## config.mk

```make
export PLATFORM = asap7
export DESIGN_NAME = uart_frame_parser
export DESIGN_NICKNAME = d
export VERILOG_FILES = /design/src/rtl/uart_frame_parser_pkg.sv /design/src/rtl/frame_payload_ram.sv /design/src/rtl/uart_frame_parser.sv
export SDC_FILE = /design/constraint.sdc
export NUM_CORES = 1
export LEC_CHECK = 0
export ABC_AREA = 1
export BUFFER_PORTS_ARGS = -buffer_cell BUFx2_ASAP7_75t_R
export CORE_MARGIN = 1
export CORE_UTILIZATION = 40
export CORNER = BC
export CTS_CLUSTER_DIAMETER = 5
export CTS_CLUSTER_SIZE = 16
export DETAILED_ROUTE_END_ITERATION = 8
export GPL_TIMING_DRIVEN = 0
export SETUP_SLACK_MARGIN = 2.0
export SYNTH_ARGS = -nofsm -noshare
export SYNTH_HDL_FRONTEND = slang
export SYNTH_SLANG_ARGS = --single-unit
```

## constraint.sdc

```tcl
# times in ps, capacitances in fF
create_clock -name clk -period 625 [get_ports clk]
set_input_delay 62.5 -clock clk [delete_from_list [all_inputs] [get_ports clk]]
set_output_delay 62.5 -clock clk [all_outputs]
set_load 2 [all_outputs]
```

## src/rtl/uart_frame_parser_pkg.sv

```systemverilog
// uart_frame_pkg: shared constants and types for the UART frame parser.
//   SOF           - start-of-frame byte
//   state_e       - parser FSM state encoding
//   ERR_*         - err_code values reported with err_pulse
//   sat_inc16     - saturating 16-bit increment used by the frame counters
package uart_frame_pkg;

    localparam logic [7:0] SOF = 8'hAA;

    typedef enum logic [2:0] {
        ST_IDLE    = 3'd0,
        ST_CMD     = 3'd1,
        ST_LEN     = 3'd2,
        ST_PAYLOAD = 3'd3,
        ST_CHK     = 3'd4,
        ST_HOLD    = 3'd5
    } state_e;

    localparam logic [1:0] ERR_LEN = 2'd1;
    localparam logic [1:0] ERR_CHK = 2'd2;
    localparam logic [1:0] ERR_TMO = 2'd3;

    function automatic logic [15:0] sat_inc16(input logic [15:0] v);
        if (v == 16'hFFFF) begin
            sat_inc16 = v;
        end else begin
            sat_inc16 = v + 16'd1;
        end
    endfunction

endpackage

```

## src/rtl/frame_payload_ram.sv

```systemverilog
// frame_payload_ram: simple dual-port DEPTH x 8 payload store, written by the
// parser and read by the command layer. The read is registered so the array
// maps onto block RAM; the array itself has no reset.
//   clk      - clock
//   we_i     - write enable
//   waddr_i  - write address
//   wdata_i  - write data
//   raddr_i  - read address
//   rdata_o  - read data, valid one cycle after raddr_i
module frame_payload_ram #(
    parameter int DEPTH  = 64,
    parameter int ADDR_W = 6
) (
    input  logic              clk,
    input  logic              we_i,
    input  logic [ADDR_W-1:0] waddr_i,
    input  logic [7:0]        wdata_i,
    input  logic [ADDR_W-1:0] raddr_i,
    output logic [7:0]        rdata_o
);

    logic [7:0] mem_q [DEPTH];
    logic [7:0] rdata_q;

    // Write port and registered read port.
    always_ff @(posedge clk) begin
        if (we_i) begin
            mem_q[waddr_i] <= wdata_i;
        end
        rdata_q <= mem_q[raddr_i];
    end

    assign rdata_o = rdata_q;

endmodule

```

## src/rtl/uart_frame_parser.sv

```systemverilog
// uart_frame_parser: pops bytes from the UART RX FIFO, finds frames of the
// form SOF CMD LEN payload[LEN] CHK (CHK = XOR of CMD, LEN, payload), and
// holds each good frame for the command layer until frame_ack.
//   clk, rst               - clock, synchronous active-high reset
//   fifo_rd_en/dout/empty  - RX FIFO read handshake (data valid 1 cycle after pop)
//   frame_valid/cmd/len    - held good frame
//   buf_raddr/buf_rdata    - payload read port (registered read)
//   frame_ack              - releases the held frame
//   err_pulse/err_code     - drop report (1 = LEN too big, 2 = bad CHK, 3 = timeout)
//   good_cnt/err_cnt       - saturating frame counters
module uart_frame_parser
    import uart_frame_pkg::*;
#(
    parameter int MAX_LEN      = 64,
    parameter int TIMEOUT_CLKS = 480000,
    parameter int ADDR_W       = 6
) (
    input  logic              clk,
    input  logic              rst,
    output logic              fifo_rd_en,
    input  logic [7:0]        fifo_dout,
    input  logic              fifo_empty,
    output logic              frame_valid,
    output logic [7:0]        frame_cmd,
    output logic [7:0]        frame_len,
    input  logic [ADDR_W-1:0] buf_raddr,
    output logic [7:0]        buf_rdata,
    input  logic              frame_ack,
    output logic              err_pulse,
    output logic [1:0]        err_code,
    output logic [15:0]       good_cnt,
    output logic [15:0]       err_cnt
);

    localparam int              TMO_W     = (TIMEOUT_CLKS > 1) ? $clog2(TIMEOUT_CLKS) : 1;
    localparam logic [TMO_W-1:0] TMO_LAST  = TMO_W'(TIMEOUT_CLKS - 1);
    localparam logic [7:0]      MAX_LEN_B = 8'(MAX_LEN);

    state_e           state_q;
    logic             rd_en_q;      // pop issued this cycle (the pending pop)
    logic             byte_vld_q;   // fifo_dout holds the popped byte this cycle
    logic [7:0]       chk_acc_q;
    logic [7:0]       idx_q;
    logic [TMO_W-1:0] tmo_q;
    logic             frame_valid_q;
    logic [7:0]       frame_cmd_q;
    logic [7:0]       frame_len_q;
    logic             err_pulse_q;
    logic [1:0]       err_code_q;
    logic [15:0]      good_cnt_q;
    logic [15:0]      err_cnt_q;

    logic             pop_d;
    logic             active_s;
    logic             tmo_hit_s;
    logic             to_hold_s;
    logic             drop_s;
    logic [1:0]       drop_code_s;
    logic             ram_we_s;

    assign active_s  = (state_q == ST_CMD) || (state_q == ST_LEN) ||
                       (state_q == ST_PAYLOAD) || (state_q == ST_CHK);
    // A byte arriving in the expiry cycle wins over the timeout.
    assign tmo_hit_s = active_s && !byte_vld_q && (tmo_q == TMO_LAST);
    assign to_hold_s = byte_vld_q && (state_q == ST_CHK) && (fifo_dout == chk_acc_q);
    // No pop in HOLD, including the edge that enters HOLD.
    assign pop_d     = !fifo_empty && !rd_en_q && (state_q != ST_HOLD) && !to_hold_s;
    assign ram_we_s  = byte_vld_q && (state_q == ST_PAYLOAD);

    // Drop detection and cause.
    always_comb begin
        drop_s      = 1'b0;
        drop_code_s = ERR_TMO;
        if (tmo_hit_s) begin
            drop_s      = 1'b1;
            drop_code_s = ERR_TMO;
        end else if (byte_vld_q && (state_q == ST_LEN) && (fifo_dout > MAX_LEN_B)) begin
            drop_s      = 1'b1;
            drop_code_s = ERR_LEN;
        end else if (byte_vld_q && (state_q == ST_CHK) && (fifo_dout != chk_acc_q)) begin
            drop_s      = 1'b1;
            drop_code_s = ERR_CHK;
        end else begin
            drop_s      = 1'b0;
            drop_code_s = ERR_TMO;
        end
    end

    // Parser FSM, pop handshake, timeout, counters and registered outputs.
    always_ff @(posedge clk) begin
        if (rst) begin
            state_q       <= ST_IDLE;
            rd_en_q       <= 1'b0;
            byte_vld_q    <= 1'b0;
            chk_acc_q     <= 8'h00;
            idx_q         <= 8'h00;
            tmo_q         <= '0;
            frame_valid_q <= 1'b0;
            frame_cmd_q   <= 8'h00;
            frame_len_q   <= 8'h00;
            err_pulse_q   <= 1'b0;
            err_code_q    <= 2'd0;
            good_cnt_q    <= 16'h0000;
            err_cnt_q     <= 16'h0000;
        end else begin
            rd_en_q     <= pop_d;
            byte_vld_q  <= rd_en_q;
            err_pulse_q <= 1'b0;

            if (byte_vld_q || !active_s) begin
                tmo_q <= '0;
            end else begin
                tmo_q <= tmo_q + TMO_W'(1);
            end

            if (drop_s) begin
                err_pulse_q <= 1'b1;
                err_code_q  <= drop_code_s;
                err_cnt_q   <= sat_inc16(err_cnt_q);
                state_q     <= ST_IDLE;
            end else begin
                case (state_q)
                    ST_IDLE: begin
                        if (byte_vld_q && (fifo_dout == SOF)) begin
                            state_q <= ST_CMD;
                        end
                    end
                    ST_CMD: begin
                        if (byte_vld_q) begin
                            frame_cmd_q <= fifo_dout;
                            chk_acc_q   <= fifo_dout;
                            state_q     <= ST_LEN;
                        end
                    end
                    ST_LEN: begin
                        if (byte_vld_q) begin
                            frame_len_q <= fifo_dout;
                            chk_acc_q   <= chk_acc_q ^ fifo_dout;
                            idx_q       <= 8'h00;
                            state_q     <= (fifo_dout == 8'h00) ? ST_CHK : ST_PAYLOAD;
                        end
                    end
                    ST_PAYLOAD: begin
                        if (byte_vld_q) begin
                            chk_acc_q <= chk_acc_q ^ fifo_dout;
                            idx_q     <= idx_q + 8'd1;
                            if (idx_q == (frame_len_q - 8'd1)) begin
                                state_q <= ST_CHK;
                            end
                        end
                    end
                    ST_CHK: begin
                        // Mismatch is handled by the drop path above.
                        if (byte_vld_q) begin
                            frame_valid_q <= 1'b1;
                            good_cnt_q    <= sat_inc16(good_cnt_q);
                            state_q       <= ST_HOLD;
                        end
                    end
                    ST_HOLD: begin
                        if (frame_ack) begin
                            frame_valid_q <= 1'b0;
                            state_q       <= ST_IDLE;
                        end
                    end
                    default: begin
                        frame_valid_q <= 1'b0;
                        state_q       <= ST_IDLE;
                    end
                endcase
            end
        end
    end

    frame_payload_ram #(
        .DEPTH  (MAX_LEN),
        .ADDR_W (ADDR_W)
    ) u_ram (
        .clk     (clk),
        .we_i    (ram_we_s),
        .waddr_i (idx_q[ADDR_W-1:0]),
        .wdata_i (fifo_dout),
        .raddr_i (buf_raddr),
        .rdata_o (buf_rdata)
    );

    assign fifo_rd_en  = rd_en_q;
    assign frame_valid = frame_valid_q;
    assign frame_cmd   = frame_cmd_q;
    assign frame_len   = frame_len_q;
    assign err_pulse   = err_pulse_q;
    assign err_code    = err_code_q;
    assign good_cnt    = good_cnt_q;
    assign err_cnt     = err_cnt_q;

endmodule

```

# Word-level counts from Yosys, hierarchy flattened
# Memory sizes are Yosys's and may differ from the RTL's. A register that Yosys moved wholly into a read port is not among the register bits.
# Index checks and enable logic that the tools add are counted.
# classes
bitwise_logic	5
eq_ne	21
order_cmp	1
reduce_logical	37
n_mul	0
shift	0
addsub	5
n_div	0
n_mux	27
# ops
op	n
16-bit by 1-bit adder with 16-bit output, second input constant	2
16-bit equality test, second input constant	2
8-bit 2-to-1 mux	4
8-bit case mux with 2 select lines	2
3-bit 2-to-1 mux	8
19-bit by 1-bit adder with 19-bit output, second input constant	1
19-bit equality test, second input constant	1
3-bit case mux with 6 select lines	1
8-bit equality test	2
4-bit AND reduction	4
1-bit logical AND	12
2-bit inequality test, second input constant	6
1-bit 2-to-1 mux	9
8-bit by 1-bit adder with 8-bit output, second input constant	1
8-bit equality test, second input constant	1
8-bit by 7-bit > comparator with 1-bit output, second input constant	1
8-bit logical NOT	1
8-bit inequality test	1
8-bit by 1-bit subtractor with 8-bit output, second input constant	1
8-bit bitwise XOR	1
7-bit AND reduction	1
3-bit by 2-bit equality test with 1-bit output, second input constant	2
3-bit equality test, second input constant	2
3-bit AND reduction	2
13 further kinds	28
# totals
rom_bits	0
ram_bits	512
n_memories	1
reg_bits	92
latch_bits	0
elab_cells	110
# mem_list
memory	words	word_bits	read_ports	rd_clocked_by_memory_dff	write_ports	line	text
u_ram.mem_q	64	8	1	1	1	frame_payload_ram.sv:22	logic [7:0] mem_q [DEPTH];

# Longest topological paths before layout
# Gate-level depths: netlist of the first run.
# logic_depth
word_depth	9
ltp_mapped	12
ltp_nobuf	11

# Hierarchy
# Synthesis of the first run repeated with hierarchy kept, for this count alone.
# unflattened
cells_unflattened	3610
hier_area_um2	474.389
# by_module_without_submodules
module	area_each_um2	instances	cells_per_inst
frame_payload_ram	387.580	1	2906
uart_frame_parser	86.809	1	704

# Least setup slack after synthesis of the first run
# Ideal clock, no wire load.
# synth_path
kind	in2reg
from	in fifo_dout[6]
to	reg err_cnt_q[6] (netlist: err_cnt[6])
n_path_buf	3
slack_ps	349.9
setup_time_ps	13.9
t_arrival_ps	261.2
stages	11
path_cell_list	BUFx3 -> XNOR2x2 -> OR4x1 -> OA21x2 -> BUFx2 -> NOR2x2 -> INVx3 -> NAND2x2 -> BUFx6f -> NAND2x1 -> AOI21x1
# synth_between
elab_chain_len	6
word_cells_on_any_way	8
classes_between	1 x order compare; 1 x eq/ne; 3 x mux; 3 x reduce/logical
# synth_lines
item	line	text
start, declared	uart_frame_parser.sv:21	input logic [7:0] fifo_dout,
parallel branches: the longest is 3 deep, another holds 8-bit by 7-bit > comparator with 1-bit output	--	
1-bit 2-to-1 mux (*)	uart_frame_parser.sv:77	end else if (byte_vld_q && (state_q == ST_LEN) && (fifo_dout > MAX_LEN_B)) begin
1-bit 2-to-1 mux (*)	uart_frame_parser.sv:74	if (tmo_hit_s) begin
2-bit AND reduction (no line) (*)	--	
end signal, assigned	uart_frame_parser.sv:119	err_cnt_q <= sat_inc16(err_cnt_q);
end, declared	uart_frame_parser.sv:51	logic [15:0] err_cnt_q;
# Mark *: on every way between the ends.
# A chain may end at the register's enable or synchronous reset.

# Worst setup path after layout of the first run
# layout_path
from	reg state_q[1]
to	mem u_ram.mem_q[10][5]
# layout_between
elab_chain_len	4
# layout_lines
item	line	text
start, declared	uart_frame_parser.sv:39	state_e state_q;
start signal, assigned	uart_frame_parser.sv:140	state_q <= (fifo_dout == 8'h00) ? ST_CHK : ST_PAYLOAD;
3-bit by 2-bit equality test with 1-bit output	uart_frame_parser.sv:68	assign ram_we_s = byte_vld_q && (state_q == ST_PAYLOAD);
1-bit logical AND	uart_frame_parser.sv:68	
1-bit 2-to-1 mux	frame_payload_ram.sv:27	if (we_i) begin
1-bit 2-to-1 mux (not written as such)	frame_payload_ram.sv:28	mem_q[waddr_i] <= wdata_i;
end, declared	frame_payload_ram.sv:22	
# Every way passes these cells.

==> flow_metrics.env, run 1 <==
export IMPL_run_status="finished clean"
export IMPL_wl_per_cell_um=3.27
export IMPL_postLayoutSetupSlackWorst_ps=304
export IMPL_synth_warning_count=1
export IMPL_timing_fmax_ghz=3.11
export IMPL_buffer_ports_inserted=73
export IMPL_post_dr_vias_cell=8.03
export IMPL_drt_first_pass_iters=4
export IMPL_final_nets=3802
export IMPL_async_s_r_ff_share_synth_pct=0
export IMPL_fp_dieW_um=35.5
export IMPL_postPlaceCellArea_um2=463
export IMPL_detail_route_antenna_nets=0
export IMPL_critical_path_top_cell_by_count="AND3x1"
export IMPL_cts_root_buffer="BUFx8"
export IMPL_synth_cell_type_count=34
export IMPL_first_global_vias=28102
export IMPL_postSynth_topFlopCell="DFFHQNx1"
export IMPL_worstMarginPinSlew_ps=94.3
export IMPL_synthTopCellsByCount="AO21x1 (623), DFFHQNx1 (612), NAND2x1 (421)"
export IMPL_clk_transition_reported_paths_ps=9
export IMPL_buffer_count_from_post_cts_setup_fixing=0
export IMPL_grt_setup_unrepaired="false"
export IMPL_timing_critical_path_max_delay_family="buffers and inverters"
export IMPL_p_comb_share_pct=7.1
export IMPL_netlist_instances=3608
export IMPL_initial_detailed_routing_violation_count=579
export IMPL_dpl_worst_slack_ps=300
export IMPL_seq_power_share_pct=32.8
export IMPL_mapped_nets=3626
export IMPL_grt_first_pass_wirelength_um=18800
export IMPL_post_synth_cell_area_avg_um2=0.124
export IMPL_finalWeightedCongestion=0.692
export IMPL_worst_path_max_fanout=10
export IMPL_placeableCoreArea_um2=1110
export IMPL_finalHoldViolCount=0
export IMPL_dieArea_um2=1260
export IMPL_clock_sinks=612
export IMPL_max_cap_violations=0
export IMPL_dp_hpwl_um=9750
export IMPL_seq_area_frac_synth_pct=39.8
export IMPL_number_of_flip_flops_and_latches_in_the_synthesized_netlist=612
export IMPL_grtUsageTotal_pct=12.7
export IMPL_overflow=0
export IMPL_max_vdd_ir_drop_v=0.00333
export IMPL_final_clock_period_utilization_by_the_worst_path_pct=51.4
export IMPL_vias=33541
export IMPL_internal_power_mw=3.48
export IMPL_htreeDepth=3
export IMPL_setup_total_negative_slack_ps=0
export IMPL_worst_endpoint_required_ps=695
export IMPL_hold_path_class="input pin to flop"
export IMPL_final_period_minus_worst_setup_slack_ps=321
export IMPL_crit_path_cell_trace="INVx2 -> AND3x1 -> AND3x1 -> BUFx3 -> AND3x1 -> BUFx2 -> NAND2x1 -> BUFx2 -> NAND2x1 -> OA21x2"
export IMPL_areaGrowthSynthToFinish_pct=13.5
export IMPL_cp_num_buf_inv=4
export IMPL_rows=123
export IMPL_design_area_um2=509
export IMPL_totalWireLength_um=13700
export IMPL_switchingPower_mw=1.09
export IMPL_worst_endpoint_arrival_ps=391
export IMPL_pin_count=79
export IMPL_critPathCaptureType="flop"
export IMPL_clock_skew_final_ps=9.29
export IMPL_pin_count_of_the_biggest_net_entering_global_routing=15
export IMPL_initial_core_util_pct=40.4
export IMPL_power_density_nw_per_um2=8990
export IMPL_final_core_utilization_pct=45.8
export IMPL_critical_path_startpoint_type="flop"
export IMPL_synth_top_area_share_pct=39.8
export IMPL_clkPwrFrac_pct=60.0
export IMPL_cts_path_max_buffers=3
export IMPL_timing_slew_headroom_pct=70.5
export IMPL_timing_final_setup_violations=0
export IMPL_worst_path_max_delay_cell="DFFHQNx1"
export IMPL_insertion_delay_ps=85
export IMPL_ys_top_cells_by_area="DFFHQNx1 (40%), AO21x1 (12%), OA21x2 (9.5%)"
export IMPL_peak_per_stage_delay_on_the_critical_path_ps=51
export IMPL_post_synth_top_count_cell="AO21x1"
export IMPL_die_height_um=35.5
export IMPL_n_antenna_cell=0
export IMPL_syn_cell_area_um2=448
export IMPL_cts_tree="built"
export IMPL_drc=0
export IMPL_slew_violations=0
export IMPL_cts_inserted_buffers=100
export IMPL_synth_area_leader_cell="DFFHQNx1"
export IMPL_static_leakage_power_nw=324
export IMPL_criticalPathCategory="flop to flop"
export IMPL_power_share_switching_pct=23.9
export IMPL_drive_above_1_share_pct=28.7
==> stage by stage <==
stage	hold slack (ps)	total power [mW]	cells
floorplan	36.0	1.78	3608
global placement	36.7	1.86	3989
detailed placement	36.8	1.86	3989
CTS	2.24	4.57	4176
global route	4.05	4.65	4176
finish	9.66	4.57	4176
==> what timing repair did <==
item	CTS	global route
endpoints found under the hold margin	1	0
resized for setup	0	0
hold buffers	1	0
==> cell families (layout without fill, tap and decap cells) <==
logic type	after synthesis	after routing	synth area share, %
AO/OA/AOI/OAI	1324	1324	29.3
XOR/XNOR	53	53	1.90
buffers and inverters	592	852	7.88
AND/OR/NAND/NOR	1027	1027	21.1
flip-flops	612	612	39.8
==> cells in the final DEF, fill, tap and decap left out, types with 9 or more instances in the layout <==
master,Yosys,final
AND2x2,73,73
AND3x1,68,68
AO21x1,623,623
AOI21x1,117,117
BUFx12,0,13
BUFx16f,0,92
BUFx2,234,315
BUFx24,0,9
BUFx3,44,44
BUFx4f,1,15
BUFx8,0,9
DFFHQNx1,612,612
INVx1,299,299
INVx3,2,18
INVx5,0,9
NAND2x1,421,421
NAND3x1,49,49
NOR2x1,383,383
OA21x2,418,418
OAI21x1,126,126
OAI22x1,33,33
XNOR2x2,11,11
XOR2x2,42,42
==> layer usage <==
metal  track usage, %  vias up  routed length (µm)
M7                  0        -                   0
M6             0.0196        0                   6
M5               2.42       10                 352
M4               4.01      287                1510
M3               25.1     2178                6430
M2               30.1    18877                5360
M1                  -    12189                   -
==> state kept, by name, indices dropped and copies added (netlist names) <==
signal	count
u_ram.mem_q	512
frame_cmd	8
state_q	3
u_ram.rdata_o	8
good_cnt	16
frame_valid	1
err_code	2
err_cnt	16
frame_len	8
err_pulse	1
fifo_rd_en	1
tmo_q	19
byte_vld_q	1
idx_q	8
chk_acc_q	8
==> worst reg2reg max path, stage delays in order, from the launching register on <==
cell	delay, ps
DFFHQNx1	51
INVx2	21
AND3x1	24
AND3x1	18
BUFx3	24
AND3x1	23
BUFx2	34
NAND2x1	43
BUFx2	38
NAND2x1	17
OA21x2	17
==> final timing paths <==
path	start	to	slack, ps	depth (start not counted)
hold / removal	fifo_empty	fifo_rd_en$_SDFF_PP0_	10	4
setup / recovery	state_q[1]$_SDFFE_PP0P_	u_ram.mem_q[10][5]$_DFFE_PP_	304	10
setup reg to reg	state_q[1]$_SDFFE_PP0P_	u_ram.mem_q[10][5]$_DFFE_PP_	304	10
hold reg to reg	fifo_rd_en$_SDFF_PP0_	byte_vld_q$_SDFF_PP0_	37	1
==> layout make-up <==
class,instances,area [µm²]
Multi-Input combinational cell,2404,235
Inverter,308,13.6
Timing Repair Buffer,74,5.39
Sequential cell,612,178
Fill cell,5658,601
Clock inverter,42,5.82
Tap cell,308,8.98
Clock buffer,144,40.2
Buffer,284,21.7
==> power groups by stage <==
stage          clock network (mW)  logic, mW  registers (mW)
6_report                     2.74      0.326            1.50
5_1_grt                      2.81      0.331            1.50
4_1_cts                      2.75      0.320            1.50
3_5_place_dp                    0      0.319            1.54
3_3_place_gp                    0      0.319            1.54
2_1_floorplan                   0      0.242            1.54
No activity file was read; power rests on OpenSTA's default activity.
==> inputs of run 2 (changes only) <==
==> constraint.sdc (replaced) <==
# times in ps, capacitances in fF
create_clock -name clk -period 300 [get_ports clk]
set_input_delay 30 -clock clk [delete_from_list [all_inputs] [get_ports clk]]
set_output_delay 30 -clock clk [all_outputs]
set_load 2 [all_outputs]
==> run 2 against run 1 <==
  * The flow now finishes with violations (negative setup slack)
  * Clock power rose by 110%
  * Clock-buffer cell count stayed put
  * Clock skew is 0.051 ps higher
  * First-iteration DRC count grew 7.9%
  * Fmax up 6.6%
  * Largest cell class unchanged
  * Die area stayed put
  * Combinational power is 110% higher
  * Utilization grew 0.71 points
  * Setup slack worse by 310 ps
  * Cell count increased by 1.3%
  * Sequential cell count unchanged
  * Sequential power rose by 110%
  * Largest power group unchanged
==> flow_metrics.env, run 2 (synthesis results as in run 1) <==
export IMPL_run_status="finished, violations left"
export IMPL_violations="negative setup slack"
export IMPL_register_area_um2=179
export IMPL_dp_hpwl_um=9750
export IMPL_final_period_minus_worst_setup_slack_ps=301
export IMPL_setup_total_negative_slack_ps=-2.94
export IMPL_m4_wirelength_um=1500
export IMPL_criticalPathCategory="flop to flop"
export IMPL_rows=123
export IMPL_cts_root_buffer="BUFx8"
export IMPL_cts_inserted_buffers=100
export IMPL_grtUsageTotal_pct=12.7
export IMPL_fp_dieW_um=35.5
export IMPL_largest_registers="u_ram.mem_q x512, tmo_q x19"
export IMPL_insertion_delay_ps=84
export IMPL_buffer_ports_inserted=73
export IMPL_detail_route_antenna_nets=0
export IMPL_n_antenna_cell=0
export IMPL_placeableCoreArea_um2=1110
export IMPL_switchingPower_mw=2.27
export IMPL_dieArea_um2=1260
export IMPL_slew_violations=0
export IMPL_worst_path_max_delay_cell="DFFHQNx2"
export IMPL_dp_cells=3989
export IMPL_multi_input_area_um2=238
export IMPL_finalWeightedCongestion=0.692
export IMPL_worst_endpoint_required_ps=370
export IMPL_internal_power_mw=7.26
export IMPL_design_area_um2=517
export IMPL_timing_final_setup_violations=2
export IMPL_wl_per_cell_um=3.24
export IMPL_cts_tree="built"
export IMPL_htreeDepth=3
export IMPL_critical_path_startpoint_type="flop"
export IMPL_detail_route_wirelength_m2_um=5380
export IMPL_cts_path_max_buffers=3
export IMPL_largest_register="u_ram.mem_q"
export IMPL_hold_path_class="input pin to flop"
export IMPL_postLayoutSetupSlackWorst_ps=-1.48
export IMPL_drc=0
export IMPL_cp_num_buf_inv=4
export IMPL_timing_fmax_ghz=3.32
export IMPL_peak_per_stage_delay_on_the_critical_path_ps=51
export IMPL_p_comb_share_pct=7.2
export IMPL_finalHoldViolCount=0
export IMPL_final_common_cell="AO21x1"
export IMPL_drt_first_pass_iters=4
export IMPL_totalWireLength_um=13700
export IMPL_overflow=0
export IMPL_timing_slew_headroom_pct=67.7
export IMPL_initial_core_util_pct=40.4
export IMPL_clkPwrFrac_pct=60.0
export IMPL_power_density_nw_per_um2=18400
export IMPL_initial_detailed_routing_violation_count=625
export IMPL_clock_sinks=612
export IMPL_layout_filler_cells=5687
export IMPL_postPlaceCellArea_um2=463
export IMPL_wl_m3_um=6460
export IMPL_die_height_um=35.5
export IMPL_mostFrequentLayoutCells="AO21x1 (623), DFFHQNx1 (609), OA21x2 (418)"
export IMPL_worst_endpoint_arrival_ps=371
export IMPL_grt_first_pass_wirelength_um=18800
export IMPL_grt_setup_unrepaired="true"
export IMPL_clk_transition_reported_paths_ps=8
export IMPL_crit_path_cell_trace="INVx1 -> AND3x1 -> BUFx3 -> AND3x1 -> AND3x1 -> BUFx3 -> NAND2x1 -> BUFx3 -> NAND2x1 -> OA21x2"
export IMPL_power_share_switching_pct=23.9
export IMPL_seq_power_share_pct=32.8
export IMPL_worstMarginPinSlew_ps=103
export IMPL_areaGrowthSynthToFinish_pct=15.2
export IMPL_clock_skew_final_ps=9.34
export IMPL_drive_above_1_share_pct=31.0
export IMPL_largest_register_ff_count=512
export IMPL_final_clock_period_utilization_by_the_worst_path_pct=100
export IMPL_vias=33781
export IMPL_final_cells=4229
export IMPL_final_nets=3855
export IMPL_critPathCaptureType="flop"
export IMPL_max_cap_violations=0
export IMPL_post_dr_vias_cell=7.99
export IMPL_first_global_vias=28250
export IMPL_timing_critical_path_max_delay_family="simple AND/OR/NAND/NOR gates"
export IMPL_pin_count_of_the_biggest_net_entering_global_routing=15
export IMPL_static_leakage_power_nw=334
export IMPL_max_vdd_ir_drop_v=0.00694
export IMPL_worst_path_max_fanout=10
export IMPL_pin_count=79
## run 2: cell count changes in the layout (fill, tap and decap cells not counted), sizes merged
cell,delta
BUF,+53
## run 2: cell type report
| class | instances | share of cell area [%] |
|---|---|---|
| tap | 308 | 1.74 |
| buffer | 273 | 4.11 |
| multi-input combinational | 2404 | 46.0 |
| timing repair buffer | 138 | 2.06 |
| clock buffer | 144 | 7.78 |
| sequential | 612 | 34.5 |
| inverter | 308 | 2.64 |
| clock inverter | 42 | 1.13 |
## run 2: what timing repair did
item,4_1_cts,5_1_grt
hold buffers,29,0
pin swaps,2,14
setup buffers,2,34
setup endpoints to repair,113,235
resized for setup,22,46
endpoints found under the hold margin,55,0
## run 2: final timing paths
kind,to,from,slack (ps),depth (start not counted)
hold / removal,err_code[1]$_SDFFE_PP0P_,fifo_dout[1],9,5
hold reg to reg,chk_acc_q[4]$_SDFFE_PP0P_,chk_acc_q[4]$_SDFFE_PP0P_,37,1
setup reg to reg,u_ram.mem_q[61][5]$_DFFE_PP_,state_q[0]$_SDFFE_PP0P_,-1,10
setup / recovery,u_ram.mem_q[61][5]$_DFFE_PP_,state_q[0]$_SDFFE_PP0P_,-1,10
## run 2: per-stage QoR
step / worst slack (ps) / power [mW] / hold slack, ps / util (%)
6_report: -1.48 / 9.53 / 8.73 / 46.5
5_1_grt: -5.89 / 9.69 / 4.91 / 46.5
4_1_cts: -9.07 / 9.54 / 0.500 / 46.1
3_5_place_dp: -9.92 / 3.87 / 36.8 / 41.7
3_3_place_gp: -9.82 / 3.87 / 36.7 / 41.7
2_1_floorplan: 39.1 / 3.70 / 36.0 / -
## run 2: power by group through the flow
stage / logic, mW / clock network, mW / registers [mW]
finish: 0.688 / 5.72 / 3.13
global placement: 0.665 / 0 / 3.20
detailed placement: 0.665 / 0 / 3.20
global route: 0.699 / 5.86 / 3.13
CTS: 0.675 / 5.73 / 3.13
floorplan: 0.505 / 0 / 3.20
## run 2: worst min-delay path, delay by kind of cell
family                 cells  cell delay (ps)
AND/OR/NAND/NOR            2               25
AO/OA/AOI/OAI              1               17
buffers and inverters      2               28
## run 2: per-layer routing
metal,GRT usage (%),up-vias
M7,0,-
M4,3.90,293
M2,30.2,19052
M5,2.33,10
M1,-,12294
M6,0.0196,2
M3,25.3,2130
==> inputs of run 3 (changes only) <==
--- a/config.mk
+++ b/config.mk
@@ -11,7 +11,7 @@
 export CORE_UTILIZATION = 40
 export CORNER = BC
 export CTS_CLUSTER_DIAMETER = 5
-export CTS_CLUSTER_SIZE = 16
+export CTS_CLUSTER_SIZE = 30
 export DETAILED_ROUTE_END_ITERATION = 8
 export GPL_TIMING_DRIVEN = 0
 export SETUP_SLACK_MARGIN = 2.0
==> constraint.sdc (replaced) <==
# times in ps, capacitances in fF
create_clock -name clk -period 300 [get_ports clk]
set_input_delay 30 -clock clk [delete_from_list [all_inputs] [get_ports clk]]
set_output_delay 30 -clock clk [all_outputs]
set_load 5 [all_outputs]
==> run 3 against run 2 <==
  * The run now ends clean
  * Critical path depth unchanged
  * Fmax rose by 1.2%
  * Die area did not move
  * Combinational power up 0.9%
  * Sequential share of layout area about the same
  * Largest cell class unchanged
==> flow_metrics.env, run 3 (synthesis results as in run 1) <==
export IMPL_cts_inserted_buffers=100
export IMPL_clk_transition_reported_paths_ps=9
export IMPL_timing_final_setup_violations=0
export IMPL_run_status="finished clean"
export IMPL_mostFrequentLayoutCells="AO21x1 (623), DFFHQNx1 (609), OA21x2 (418)"
export IMPL_buffer_ports_inserted=73
export IMPL_design_area_um2=517
export IMPL_areaGrowthSynthToFinish_pct=15.3
export IMPL_worst_endpoint_required_ps=371
export IMPL_critical_path_startpoint_type="flop"
export IMPL_overflow=0
export IMPL_max_cap_violations=0
export IMPL_multi_input_area_um2=238
export IMPL_max_vdd_ir_drop_v=0.00622
export IMPL_grtUsagem4_pct=3.89
export IMPL_n_antenna_cell=0
export IMPL_final_nets=3856
export IMPL_fp_dieW_um=35.5
export IMPL_postPlaceCellArea_um2=463
export IMPL_htreeDepth=3
export IMPL_finalHoldViolCount=0
export IMPL_clock_skew_final_ps=9.22
export IMPL_vias=33721
export IMPL_dpl_worst_slack_ps=-9.92
export IMPL_largest_register="u_ram.mem_q"
export IMPL_grt_busiest_layer="M2"
export IMPL_grt_setup_unrepaired="true"
export IMPL_final_common_cell="AO21x1"
export IMPL_finalWeightedCongestion=0.692
export IMPL_first_global_vias=28275
export IMPL_cts_tree="built"
export IMPL_final_clock_period_utilization_by_the_worst_path_pct=99.3
export IMPL_timing_fmax_ghz=3.36
export IMPL_hold_path_class="input pin to flop"
export IMPL_dp_hpwl_um=9750
export IMPL_placeableCoreArea_um2=1110
export IMPL_dieArea_um2=1260
export IMPL_worst_endpoint_arrival_ps=369
export IMPL_worstMarginPinSlew_ps=97.9
export IMPL_clock_sinks=612
export IMPL_die_height_um=35.5
export IMPL_power_density_nw_per_um2=18300
export IMPL_grt_first_pass_wirelength_um=18900
export IMPL_m2_usage_grt_pct=30.2
export IMPL_static_leakage_power_nw=334
export IMPL_timing_slew_headroom_pct=69.4
export IMPL_grtUsageTotal_pct=12.7
export IMPL_critPathCaptureType="flop"
export IMPL_post_dr_vias_cell=7.97
export IMPL_pin_count_of_the_biggest_net_entering_global_routing=15
export IMPL_dp_cells=3989
export IMPL_hold_ws_ps=7.53
export IMPL_totalWireLength_um=13700
export IMPL_wl_per_cell_um=3.23
export IMPL_largest_registers="u_ram.mem_q x512, tmo_q x19"
export IMPL_global_route_usage_m3_pct=25.3
export IMPL_slew_violations=0
export IMPL_largest_register_ff_count=512
export IMPL_drt_first_pass_iters=4
export IMPL_register_area_um2=179
export IMPL_layout_filler_cells=5680
export IMPL_cts_path_max_buffers=3
export IMPL_pin_count=79
export IMPL_criticalPathCategory="flop to flop"
export IMPL_initial_core_util_pct=40.4
export IMPL_cts_root_buffer="BUFx8"
export IMPL_final_period_minus_worst_setup_slack_ps=298
export IMPL_design_power_total_mw=9.47
export IMPL_final_cells=4230
export IMPL_worst_path_max_fanout=10
export IMPL_rows=123
export IMPL_detail_route_antenna_nets=0
export IMPL_initial_detailed_routing_violation_count=612
export IMPL_drive_above_1_share_pct=31.1
export IMPL_postLayoutSetupSlackWorst_ps=2.02
export IMPL_drc=0
export IMPL_insertion_delay_ps=85
-- run 3: where the power goes --
| part | internal [mW] | total (mW) | switching, mW |
|---|---|---|---|
| combinational | 0.259 | 0.694 | 0.434 |
| clock | 3.80 | 5.65 | 1.85 |
| sequential | 3.11 | 3.13 | 0.0156 |
-- run 3: critical path, stage by stage, from the launching register on --
cell and delay (ps):
DFFHQNx2 51, INVx1 17, AND3x1 23, BUFx3 24, AND3x1 24, AND3x1 18
BUFx3 28, NAND2x2 26, BUFx3 28, NAND2x1 11, OA21x2 16
-- run 3: timing repair --
item / in CTS / in global routing
endpoints found under the hold margin: 55 / 0
setup buffers: 2 / 34
endpoints found under the setup margin: 113 / 236
gates resized for setup: 22 / 49
hold buffers: 29 / 0
pin swaps: 2 / 14
-- run 3: layout make-up --
class	count	share of cell area, %
Timing Repair Buffer	138	2.06
Clock buffer	140	7.56
Clock inverter	46	1.35
Multi-Input combinational cell	2404	46.0
Buffer	274	4.13
Sequential cell	612	34.5
Inverter	308	2.64
Tap cell	308	1.74
-- run 3: final timing paths --
kind	startpoint	to	slack, ps	depth (start not counted)
worst max-delay path	state_q[0]$_SDFFE_PP0P_	u_ram.mem_q[21][7]$_DFFE_PP_	2	10
worst min-delay path	fifo_dout[1]	err_code[1]$_SDFFE_PP0P_	8	5
worst max register to register	state_q[0]$_SDFFE_PP0P_	u_ram.mem_q[21][7]$_DFFE_PP_	2	10
worst min register to register	chk_acc_q[4]$_SDFFE_PP0P_	chk_acc_q[4]$_SDFFE_PP0P_	38	1
-- run 3: layer usage --
metal	up-vias	wire (µm)
M1	12296	-
M2	18950	5380
M3	2151	6440
M4	312	1490
M5	10	362
M6	2	9
M7	-	4
-- run 3: through the flow --
step | setup TNS [ps] | util (%)
3_3_place_gp | -293 | 41.7
2_1_floorplan | 0 | -
5_1_grt | -2.95 | 46.6
4_1_cts | -179 | 46.1
3_5_place_dp | -311 | 41.7
6_report | 0 | 46.6
